==> src/rtl/seq_add_sub_pkg.sv <==
// Shared types and elaboration helpers for the digit-serial adder/subtractor.
// Sizing helpers are evaluated at elaboration time from the top-level parameters.
package seq_add_sub_pkg;

    typedef enum logic [1:0] {
        IDLE,
        RUN,
        DONE
    } state_t;

    function automatic int unsigned digit_count(input int unsigned width, input int unsigned digit);
        return width / digit;
    endfunction

    // The counter is never narrower than one bit, even when a single digit covers the word.
    function automatic int unsigned cnt_width(input int unsigned width, input int unsigned digit);
        int unsigned n;
        n = width / digit;
        return (n > 1) ? $clog2(n) : 1;
    endfunction

    function automatic bit cfg_ok(input int unsigned width, input int unsigned digit);
        return (digit != 0) && (width >= digit) && ((width % digit) == 0);
    endfunction

endpackage

==> src/rtl/seq_add_sub_digit.sv <==
// Combinational DIGIT-bit ripple-carry adder; also exposes the carry into
// the top bit so the caller can derive signed overflow on the last digit.
module digit_adder #(
    parameter int unsigned DIGIT = 4
) (
    input  logic [DIGIT-1:0] a,
    input  logic [DIGIT-1:0] b,
    input  logic             c_in,
    output logic [DIGIT-1:0] sum,
    output logic             c_out,
    output logic             c_msb
);

    logic [DIGIT:0] c;

    always_comb begin
        c    = '0;
        sum  = '0;
        c[0] = c_in;
        for (int unsigned i = 0; i < DIGIT; i++) begin
            sum[i]   = a[i] ^ b[i] ^ c[i];
            c[i + 1] = (c[i] & (a[i] ^ b[i])) | (a[i] & b[i]);
        end
    end

    assign c_out = c[DIGIT];
    assign c_msb = c[DIGIT-1];

endmodule

==> src/rtl/seq_add_sub.sv <==
// Digit-serial adder/subtractor: one DIGIT-wide slice per RUN cycle, result
// and flags held in DONE until the consumer takes them.
module seq_add_sub
    import seq_add_sub_pkg::*;
#(
    parameter int unsigned WIDTH = 16,
    parameter int unsigned DIGIT = 4
) (
    input  logic             clk,
    input  logic             rst,
    input  logic             in_valid,
    output logic             in_ready,
    input  logic             sub,
    input  logic             c_in,
    input  logic [WIDTH-1:0] a,
    input  logic [WIDTH-1:0] b,
    output logic             out_valid,
    input  logic             out_ready,
    output logic [WIDTH-1:0] s,
    output logic             c_out,
    output logic             ovf,
    output logic             zero
);

    localparam int unsigned N  = digit_count(WIDTH, DIGIT);
    localparam int unsigned CW = cnt_width(WIDTH, DIGIT);

    if (!cfg_ok(WIDTH, DIGIT)) begin : g_cfg_check
        $error("seq_add_sub: WIDTH must be a non-zero multiple of DIGIT");
    end

    state_t            state, state_n;
    logic [WIDTH-1:0]  a_sh, b_sh, r_sh;
    logic              carry;
    logic [CW-1:0]     cnt;
    logic              last;

    logic [DIGIT-1:0]       d_sum;
    logic                   d_cout, d_cmsb;
    logic [WIDTH+DIGIT-1:0] r_cat;
    logic [WIDTH-1:0]       r_next;

    digit_adder #(.DIGIT(DIGIT)) u_digit (
        .a     (a_sh[DIGIT-1:0]),
        .b     (b_sh[DIGIT-1:0]),
        .c_in  (carry),
        .sum   (d_sum),
        .c_out (d_cout),
        .c_msb (d_cmsb)
    );

    // Digits enter from the MSB side; concatenate-then-slice also covers DIGIT == WIDTH.
    assign r_cat  = {d_sum, r_sh};
    assign r_next = r_cat[WIDTH+DIGIT-1:DIGIT];
    assign last   = (cnt == CW'(N - 1));

    always_ff @(posedge clk or posedge rst) begin
        if (rst) state <= IDLE;
        else     state <= state_n;
    end

    always_comb begin
        state_n   = state;
        in_ready  = 1'b0;
        out_valid = 1'b0;
        case (state)
            IDLE: begin
                in_ready = 1'b1;
                if (in_valid) state_n = RUN;
            end
            RUN: begin
                if (last) state_n = DONE;
            end
            DONE: begin
                out_valid = 1'b1;
                if (out_ready) state_n = IDLE;
            end
            default: state_n = IDLE;
        endcase
    end

    always_ff @(posedge clk or posedge rst) begin
        if (rst) begin
            a_sh  <= '0;
            b_sh  <= '0;
            r_sh  <= '0;
            carry <= 1'b0;
            cnt   <= '0;
            s     <= '0;
            c_out <= 1'b0;
            ovf   <= 1'b0;
            zero  <= 1'b0;
        end else begin
            case (state)
                IDLE: begin
                    if (in_valid) begin
                        // Subtraction folds into addition: a + ~b + ~c_in.
                        a_sh  <= a;
                        b_sh  <= b ^ {WIDTH{sub}};
                        carry <= c_in ^ sub;
                        r_sh  <= '0;
                        cnt   <= '0;
                    end
                end
                RUN: begin
                    a_sh  <= a_sh >> DIGIT;
                    b_sh  <= b_sh >> DIGIT;
                    r_sh  <= r_next;
                    carry <= d_cout;
                    cnt   <= cnt + 1'b1;
                    if (last) begin
                        s     <= r_next;
                        c_out <= d_cout;
                        ovf   <= d_cmsb ^ d_cout;
                        zero  <= (r_next == '0);
                    end
                end
                default: ;
            endcase
        end
    end

endmodule

==> config.mk <==
export PLATFORM = ihp-sg13g2
export DESIGN_NAME = seq_add_sub
export DESIGN_NICKNAME = d
export VERILOG_FILES = /design/src/rtl/seq_add_sub_pkg.sv /design/src/rtl/seq_add_sub_digit.sv /design/src/rtl/seq_add_sub.sv
export SDC_FILE = /design/constraint.sdc
export NUM_CORES = 1
export LEC_CHECK = 0
export BUFFER_PORTS_ARGS = -buffer_cell sg13g2_buf_2
export CAP_MARGIN = 20
export CORE_MARGIN = 24
export CORE_UTILIZATION = 56
export DETAILED_ROUTE_END_ITERATION = 8
export PLACE_DENSITY = 0.8
export SLEW_MARGIN = 20
export SYNTH_ARGS = -nofsm -noshare
export SYNTH_HDL_FRONTEND = slang
export SYNTH_SLANG_ARGS = --single-unit
==> constraint.sdc <==
create_clock -name clk -period 1.7 [get_ports clk]
set_clock_uncertainty 0.1 [all_clocks]
set_input_delay 0.085 -clock clk [delete_from_list [all_inputs] [get_ports clk]]
set_output_delay 0.085 -clock clk [all_outputs]
set_load 0.1 [all_outputs]
==> impl_metrics.json, run 1 <==
{
  "status": "complete, but fails checks",
  "violations": "fanout limit",
  "cts_sinks": 68,
  "grt_usage_pct": 7.305,
  "p_comb_share_pct": 34.3,
  "grt_antenna_before_repair": 0,
  "root_buffer": "buf_4",
  "synth_top_cell_area_share_pct": 56.80,
  "slew_headroom_pct": 89.85,
  "cts-resized-gates": 0,
  "vias_per_cell": 6.038,
  "wl_um": 11630,
  "seq_area_frac_synth_pct": 56.80,
  "ys_top_cells_by_area": "dfrbpq_1 (57%), a22oi_1 (7.6%), o21ai_1 (6.2%)",
  "power_density_nw_per_um2": 900.0,
  "path_max_fanout": 8,
  "crit-reg2reg-launch": "state[0]",
  "finalCritPeriodShare_pct": 94.63,
  "grt_pass1_vias": 2869,
  "die_h_um": 150.3,
  "ys_ff_latch": 68,
  "syn_inst": 321,
  "dr.pass1.iters": 5,
  "crit_path_start": "state[0]",
  "portBuffers": 58,
  "switchingPower_mw": 2.300,
  "p_clk_share_pct": 16.8,
  "slew_viol_final": 0,
  "synth_top_flop_cell": "dfrbpq_1",
  "grt_pass1_wl_um": 18190,
  "route.detailed.drc": 0,
  "finalHoldViolations": 0,
  "area.growth.synth_to_final_pct": 31.33,
  "ir_drop_v": 0.01039,
  "clkLatencyLatePin_ns": 0.33,
  "placed_cell_area_um2": 6537,
  "grt_start_max_net_pins": 17,
  "yosysMostFrequentCell": "dfrbpq_1",
  "dieArea_um2": 22600,
  "leakagePower_nw": 208.0,
  "drt_iter0_markers": 207,
  "seq_power_share_pct": 48.8,
  "worstHoldPathType": "in2reg",
  "cts_tree": "done",
  "core-area_um2": 10050,
  "worst_pin_slew_ns": 0.2546,
  "p_int_mw": 4.633,
  "synth_area_um2": 5866,
  "clock.fmax_mhz": 621.6,
  "antennaDiodeCount": 0,
  "final_antenna_net_count": 0,
  "drv_fanout": 1,
  "drive_gt1_share_pct": 17.05,
  "path_class": "reg2reg",
  "yosysUniqueCellTypes": 29,
  "path_clk_slew_ns": 0.03,
  "max_cap_violations": 0,
  "fillCellCount": 412,
  "vias": 2868,
  "synth_area_per_cell_um2": 18.27,
  "worstSetupStartpointType": "flop",
  "htree_levels": 4,
  "gr-total-overflow": 0,
  "std_cell_rows": 26,
  "wl_per_cell_um": 24.48,
  "yosysWarnings": 1,
  "swShare_pct": 33.18,
  "gp_congestion": 0.4810,
  "dp_hpwl_um": 8342,
  "synth_commonest_cells": "dfrbpq_1 (68), a22oi_1 (41), o21ai_1 (40)",
  "nets": 503,
  "setup_viol": 0,
  "critPathRequiredTime_ns": 1.82,
  "die_w_um": 150.3,
  "synth_fp_nets": 359,
  "crit_arrival_ns": 1.73,
  "synth.largest_area_cell": "dfrbpq_1",
  "min_from": "c_in",
  "io_pins": 59,
  "endpoint_kind": "flop",
  "clk_path_buf_depth": 2,
  "whs_ns": 0.04557,
  "cts_buffers": 17,
  "taps": 0,
  "fin_area_um2": 7704,
  "start_util_pct": 58.38,
  "timing.final.crit_period_ns": 1.609
}
area by class of cell:
cell class | count | area (um2) | area share, %
Clock buffer | 17 | 391.9 | 5.087
Clock inverter | 12 | 65.32 | 0.8479
Inverter | 20 | 108.9 | 1.413
Multi-Input combinational cell | 212 | 2255 | 29.27
Sequential cell | 68 | 3331 | 43.24
Timing Repair Buffer | 146 | 1551 | 20.14
cells by family after synthesis:
group | after synthesis | synth area share, %
AO/OA/AOI/OAI | 99 | 17.02
AND/OR/NAND/NOR | 74 | 10.83
flip-flops | 68 | 56.80
buffers and inverters | 41 | 4.765
XOR/XNOR | 24 | 5.940
multiplexers | 15 | 4.641
repair_timing:
item / CTS / global route
setup endpoints to repair: 0 / 3
setup buffers: 0 / 3
hold buffers: 42 / 0
hold endpoints to repair: 36 / 0
through the flow:
step	power (mW)	setup TNS, ns	std cells	utilization [%]	worst slack, ns
6_report	6.933	0	475	76.67	0.09127
5_1_grt	7.303	-0.02245	475	76.67	-0.02233
4_1_cts	6.928	0	472	76.44	0.01782
3_5_place_dp	5.670	0	401	65.06	0.3889
3_3_place_gp	5.595	0	401	65.06	0.4224
2_1_floorplan	5.084	0	321	-	0.1195
critical path, cell delays in order, from the launching register on:
cell and delay [ns]:
dfrbpq_1 0.19, buf_1 0.14, o21ai_1 0.12, buf_2 0.14, buf_2 0.13, buf_1 0.16
a22oi_1 0.10, dlygate4sd3_1 0.39, inv_1 0.03
state kept, by name, summed over array words and instances, names as in the netlist:
signal	count
carry	1
r_sh	12
state	2
zero	1
b_sh	16
s	16
a_sh	16
c_out	1
ovf	1
cnt	2
final timing paths:
check,to,slack [ns],cells after the start
worst max-delay path,a_sh[14],0.09,8
worst min-delay path,carry,0.05,5
worst max register to register,a_sh[14],0.09,8
worst min register to register,a_sh[8],0.18,2
max in group asynchronous,c_out,0.64,5
min in group asynchronous,a_sh[10],0.32,3
placed cells by master, fill, tap and decap left out:
| cell | n |
|---|---|
| a21o_1 | 3 |
| a21oi_1 | 12 |
| a21oi_2 | 1 |
| a221oi_1 | 2 |
| a22oi_1 | 41 |
| and2_1 | 15 |
| and3_1 | 1 |
| buf_1 | 43 |
| buf_2 | 61 |
| buf_4 | 1 |
| buf_8 | 16 |
| dfrbpq_1 | 68 |
| dlygate4sd3_1 | 42 |
| inv_1 | 32 |
| mux2_1 | 15 |
| nand2_1 | 30 |
| nand2b_1 | 1 |
| nand3_1 | 6 |
| nand4_1 | 1 |
| nor2_1 | 7 |
| nor2_2 | 1 |
| nor2b_1 | 2 |
| nor2b_2 | 1 |
| nor3_1 | 2 |
| nor4_1 | 3 |
| o21ai_1 | 40 |
| or2_1 | 1 |
| or3_1 | 1 |
| or4_1 | 2 |
| xnor2_1 | 7 |
| xor2_1 | 17 |
power groups by stage:
stage               combinational [mW]  clock, mW  sequential, mW
detailed placement                2.27          0            3.40
global route                      2.59       1.26            3.45
finish                            2.38       1.17            3.39
global placement                  2.20          0            3.39
CTS                               2.36       1.18            3.39
floorplan                         1.19          0            3.89
metal layers:
metal   up-vias  routed length, um  track usage, %
Metal1     1486                  -               -
Metal2     1265               6066           18.96
Metal3      117               4883           10.93
Metal4        0                680          0.2882
Metal5        -                  0               0
(Power assumes the default switching activity.)
==> run 2, diff against run 1 <==
--- a/config.mk
+++ b/config.mk
@@ -12,6 +12,6 @@
 export DETAILED_ROUTE_END_ITERATION = 8
-export PLACE_DENSITY = 0.8
-export SLEW_MARGIN = 20
+export PLACE_DENSITY = 0.79
 export SYNTH_ARGS = -nofsm -noshare
 export SYNTH_HDL_FRONTEND = slang
+export SYNTH_HIERARCHICAL = 1
 export SYNTH_SLANG_ARGS = --single-unit
==> constraint.sdc (replaced) <==
create_clock -name clk -period 1.7 [get_ports clk]
set_clock_uncertainty 0.1 [all_clocks]
set_input_delay 0.34 -clock clk [delete_from_list [all_inputs] [get_ports clk]]
set_output_delay 0.34 -clock clk [all_outputs]
set_load 0.1 [all_outputs]
==> run 2 against run 1 <==
Compared with the run above:
- the run still ends with fanout limit unresolved
- register-to-register slack better by 0.14 ns
- clock-buffer cell count unchanged
- final area fell by 7.8%
- first-iteration DRC count shrank 34%
- hold slack improved by 0.050 ns
- synthesized cell count fell by 11%
- critical path type unchanged
- critical endpoint is now zero
- largest power group unchanged
==> impl_metrics.json, run 2 <==
{
  "finalCritPeriodShare_pct": 86.53,
  "final_antenna_net_count": 0,
  "cts_tree": "done",
  "synth_commonest_cells": "dfrbpq_1 (68), mux2_1 (44), a22oi_1 (33)",
  "syn_inst": 287,
  "violations": "fanout limit",
  "leakagePower_nw": 242.9,
  "core-area_um2": 10190,
  "slew_headroom_pct": 86.91,
  "placedCellCount": 370,
  "synthMuxAreaShare_pct": 13.17,
  "synth.largest_area_cell": "dfrbpq_1",
  "io_pins": 59,
  "portBuffers": 58,
  "dieArea_um2": 23120,
  "drv_fanout": 1,
  "clock.fmax_mhz": 679.8,
  "rsz0062_at_grt": "no",
  "die_h_um": 152.1,
  "path_class": "reg2reg",
  "max_cap_violations": 0,
  "timing.final.crit_period_ns": 1.471,
  "crit_arrival_ns": 1.59,
  "tns_ns": 0,
  "seq_area_frac_synth_pct": 54.95,
  "dp_hpwl_um": 8228,
  "final_cell_mix": "dfrbpq_1 (68), buf_2 (61), mux2_1 (44)",
  "setup_viol": 0,
  "worstSetupStartpointType": "flop",
  "postCtsSetupBuffers": 0,
  "synth_top_cell_area_share_pct": 54.95,
  "htree_levels": 4,
  "path_max_fanout": 6,
  "yosysUniqueCellTypes": 26,
  "ys_top_cells_by_area": "dfrbpq_1 (55%), mux2_1 (13%), a22oi_1 (5.9%)",
  "cts_sinks": 68,
  "clkLatencyLatePin_ns": 0.34,
  "multi_input_comb_area_um2": 2422,
  "antennaDiodeCount": 0,
  "largestRegisters": "a_sh: 16 flops, b_sh: 16 flops, s: 16 flops",
  "taps": 0,
  "route.detailed.drc": 0,
  "power_density_nw_per_um2": 1008,
  "vias": 2477,
  "cts_buffers": 17,
  "critPathSlowestCell": "dfrbpq_1",
  "status": "complete, but fails checks",
  "area.growth.synth_to_final_pct": 17.09,
  "finalHoldViolations": 0,
  "drt_iter0_markers": 137,
  "nets": 427,
  "grt_antenna_before_repair": 0,
  "clk_path_buf_depth": 2,
  "grt_pass1_vias": 2641,
  "ys_ff_latch": 68,
  "gr-total-overflow": 0,
  "gp_congestion": 0.5122,
  "critPathRequiredTime_ns": 1.82,
  "synth_area_um2": 6064,
  "dr.pass1.iters": 4,
  "vias_per_cell": 6.208,
  "path_clk_slew_ns": 0.03,
  "layout.cells.non_filler": 399,
  "hold_buffers": 0,
  "wl_per_cell_um": 26.48,
  "synth_top_flop_cell": "dfrbpq_1",
  "worstHoldPathType": "in2reg",
  "std_cell_rows": 26,
  "grt_start_max_net_pins": 17,
  "crit_path_max_incr_delay_ns": 0.22,
  "synthXorXnorAreaFrac_pct": 6.225,
  "ir_drop_v": 0.008154,
  "synth_compound_gate_area_share_pct": 13.33,
  "synth_comb_area_leader": "compound AO/OA/AOI/OAI gates",
  "synthSimpleGateAreaFrac_pct": 7.213,
  "grt_usage_pct": 6.364,
  "r2r_slack_ns": 0.23,
  "synth_fp_nets": 325,
  "start_util_pct": 59.51,
  "endpoint_kind": "flop",
  "crit_chain": "o21ai_1 > a21oi_1 > nor3_2 > xnor2_1 > nor4_1 > and4_1 > mux2_1",
  "wl_um": 10570,
  "final_common_cell": "dfrbpq_1",
  "synth_area_per_cell_um2": 21.13,
  "slew_viol_final": 0,
  "seqCellArea_um2": 3331,
  "worst_pin_slew_ns": 0.3283,
  "yosysWarnings": 4,
  "root_buffer": "buf_4",
  "drive_gt1_share_pct": 20.55,
  "yosysMostFrequentCell": "dfrbpq_1",
  "die_w_um": 152.1,
  "cts-resized-gates": 0,
  "grt_pass1_wl_um": 16980,
  "fillCellCount": 457
}
run 2: path summary, 6_finish.rpt:
path                       startpoint  endpoint  cells after the start
max                           b_sh[0]      zero                      7
min                         out_ready  state[1]                      3
max reg2reg                   b_sh[0]      zero                      7
min reg2reg                  b_sh[14]  b_sh[14]                      1
max in group asynchronous         rst      s[4]                      4
min in group asynchronous         rst  b_sh[14]                      2
run 2: cell families (layout without fill, tap and decap cells):
logic type      Yosys count  count (layout)
buf+inv                  25             137
flops                    68              68
simple gates             47              47
xor+xnor                 26              26
compound gates           77              77
mux                      44              44
run 2: report_power, final:
| group | total, mW | internal (mW) | switching [mW] |
|---|---|---|---|
| clock network | 1.18 | 0.730 | 0.451 |
| logic | 2.55 | 1.04 | 1.51 |
| registers | 3.42 | 3.10 | 0.319 |
| total | 7.15 | 4.88 | 2.28 |
run 2: per-layer routing:
layer | part of all wire, % | global-route usage (%) | wire (um)
Metal5 | 0 | 0 | 0
Metal4 | 1.8 | 0 | 187
Metal3 | 44 | 9.978 | 4696
Metal2 | 54 | 16.17 | 5682
run 2: layout make-up:
class                      count  share of cell area, %
clock inverter                12                 0.9200
clock buffer                  17                  5.520
sequential                    68                  46.92
inverter                       4                 0.3322
timing repair buffer         104                  12.19
multi-input combinational    194                  34.12
run 2: worst max-delay path, delay by kind of cell (launching register included):
| kind | cells | cell delay (ns) |
|---|---|---|
| AOI/OAI and AO/OA | 2 | 0.38 |
| xor gates and xnor gates | 1 | 0.13 |
| and+or+nand+nor | 3 | 0.44 |
| DFF | 1 | 0.22 |
| muxes | 1 | 0.09 |
run 2: stage by stage:
| stage | worst slack (ns) | hold WS (ns) | total power [mW] | area (um2) | utilization [%] |
|---|---|---|---|---|---|
| after floorplan | 0.2362 | 0.1794 | 5.549 | 6066 | - |
| after global placement | 0.3208 | 0.1911 | 5.919 | 6643 | 65.19 |
| after detailed placement | 0.2517 | 0.1989 | 5.998 | 6643 | 65.19 |
| after CTS | 0.2248 | 0.08556 | 7.189 | 7100 | 69.68 |
| after global routing | 0.09094 | 0.07478 | 7.521 | 7100 | 69.68 |
| final | 0.2289 | 0.09510 | 7.155 | 7100 | 69.68 |
==> run 3, diff against run 2 <==
Settings changed: BUFFER_PORTS_ARGS -buffer_cell sg13g2_buf_2 to -buffer_cell sg13g2_buf_4, CELL_PAD_IN_SITES_DETAIL_PLACEMENT set to 0, CELL_PAD_IN_SITES_GLOBAL_PLACEMENT set to 2, CORE_UTILIZATION 56 to 40, PLACE_DENSITY 0.79 to 0.8.
==> run 3 against run 2 <==
Compared with the run above:
- the flow still finishes with violations (fanout limit)
- fmax fell by 1.8%
- sequential power about the same
- via count is 2.8% lower
- clock-buffer cell count is the same
- setup slack worse by 0.027 ns
- total power is 1.4% higher
- final cell count decreased by 1.8%
- combinational power is 3% higher
- routed wire length up 4.3%
- register-to-register slack hardly changed
- utilization decreased by 18 points
- critical path type is now reg2out
- largest cell class unchanged
- largest power group unchanged
==> impl_metrics.json, run 3 (same netlist as run 2, synthesis figures left out) <==
{
  "status": "complete, but fails checks",
  "violations": "fanout limit",
  "clk_path_buf_depth": 2,
  "die_h_um": 171.1,
  "path_class": "reg2out",
  "start_util_pct": 42.11,
  "root_buffer": "buf_4",
  "seq_power_share_pct": 47.4,
  "grt_pass1_vias": 2652,
  "swShare_pct": 31.38,
  "crit_chain": "buf_1 > nor2_1 > buf_4",
  "final_cell_mix": "dfrbpq_1 (68), buf_4 (59), mux2_1 (44)",
  "gr-total-overflow": 0,
  "vias_per_cell": 6.143,
  "critPathRequiredTime_ns": 1.26,
  "crit_path_max_incr_delay_ns": 0.29,
  "final_antenna_net_count": 0,
  "area.growth.synth_to_final_pct": 21.54,
  "cts-resized-gates": 0,
  "std_cell_rows": 31,
  "route.detailed.drc": 0,
  "cts_buffers": 17,
  "timing.final.crit_period_ns": 1.498,
  "antennaDiodeCount": 0,
  "seqCellArea_um2": 3331,
  "worstHoldPathType": "in2reg",
  "placedCellCount": 363,
  "drive_gt1_share_pct": 21.68,
  "io_pins": 59,
  "endpoint_kind": "primary output",
  "die_w_um": 171.1,
  "vias": 2408,
  "path_clk_slew_ns": 0.03,
  "nets": 420,
  "multi_input_comb_area_um2": 2422,
  "p_comb_share_pct": 36.3,
  "fin_ws_ns": 0.2023,
  "fillCellCount": 808,
  "dieArea_um2": 29280,
  "finalHoldViolations": 0,
  "clock.fmax_mhz": 667.7,
  "setup_viol": 0,
  "grt_start_max_net_pins": 17,
  "wl_per_cell_um": 28.11,
  "cts_tree": "done",
  "switchingPower_mw": 2.275,
  "max_cap_violations": 0,
  "tns_ns": 0,
  "htree_levels": 4,
  "largestRegisters": "a_sh: 16 flops, b_sh: 16 flops, s: 16 flops",
  "layout.cells.non_filler": 392,
  "postCtsSetupBuffers": 0,
  "final_common_cell": "dfrbpq_1",
  "drt_iter0_markers": 100,
  "cpLargestDelayFamily": "buffers and inverters",
  "clkLatencyLatePin_ns": 0.34,
  "grt_usage_pct": 5.407,
  "cts_sinks": 68,
  "hold_buffers": 0,
  "leakagePower_nw": 490.2,
  "final_util_pct": 51.18,
  "pre_cts_ws_ns": 0.2459,
  "finalCritPeriodShare_pct": 88.10,
  "cp_num_buf_inv": 2,
  "p_clk_share_pct": 16.4,
  "power_density_nw_per_um2": 983.9,
  "drv_fanout": 1,
  "core-area_um2": 14400,
  "slew_viol_final": 0,
  "whs_ns": 0.1092,
  "worstSetupStartpointType": "flop",
  "p_int_mw": 4.976,
  "slew_headroom_pct": 85.44,
  "grt_antenna_before_repair": 0,
  "dr.pass1.iters": 4,
  "worst_pin_slew_ns": 0.3650,
  "ir_drop_v": 0.01179,
  "path_max_fanout": 8,
  "grt_pass1_wl_um": 17550,
  "rsz0062_at_grt": "no",
  "dp_hpwl_um": 8387,
  "wl_um": 11020,
  "critPathSlowestCell": "dfrbpq_1",
  "portBuffers": 58,
  "crit_arrival_ns": 1.06,
  "gp_congestion": 0.4900,
  "taps": 0
}
-- run 3: path summary, 6_finish.rpt --
check	slack, ns	end	cells past startpoint	start
min reg2reg	0.21	a_sh[14]	2	a_sh[14]
min	0.11	state[1]	3	out_ready
min in group asynchronous	0.17	b_sh[14]	2	rst
max reg2reg	0.23	zero	7	b_sh[0]
max	0.20	in_ready	3	state[1]
max in group asynchronous	0.90	s[2]	4	rst
-- run 3: worst reg2reg max path, delay by kind of cell, from the launching register on --
kind	cells	stage delay (ns)
AND/OR/NAND/NOR	3	0.43
AO/OA/AOI/OAI	2	0.38
XOR/XNOR	1	0.13
multiplexers	1	0.09
flip-flops	1	0.23
-- run 3: layer usage --
| metal | share of wire, % | GRT usage [%] | routed length [um] | vias to the layer above |
|---|---|---|---|---|
| Metal3 | 47 | 8.992 | 5156 | 35 |
| Metal1 | - | - | - | 1290 |
| Metal5 | 0 | 0 | 0 | - |
| Metal4 | 1.0 | 0 | 111 | 0 |
| Metal2 | 52 | 13.07 | 5752 | 1083 |
-- run 3: stage by stage --
stage	cell area (um2)	power [mW]
after detailed placement	6913	6.120
final	7370	7.252
after global routing	7370	7.652
after CTS	7370	7.326
after floorplan	6066	5.549
after global placement	6913	6.076
-- run 3: final cells by class --
class / instances / share of cell area (%)
Timing Repair Buffer: 97 / 15.41
Sequential cell: 68 / 45.20
Clock inverter: 12 / 0.8863
Clock buffer: 17 / 5.318
Multi-Input combinational cell: 194 / 32.87
Inverter: 4 / 0.3200
-- run 3: power groups by stage --
stage	Sequential (mW)	Combinational [mW]	Clock, mW
2_1_floorplan	3.95	1.60	0
3_3_place_gp	3.46	2.62	0
3_5_place_dp	3.46	2.66	0
4_1_cts	3.45	2.66	1.21
5_1_grt	3.51	2.86	1.28
6_report	3.43	2.63	1.19
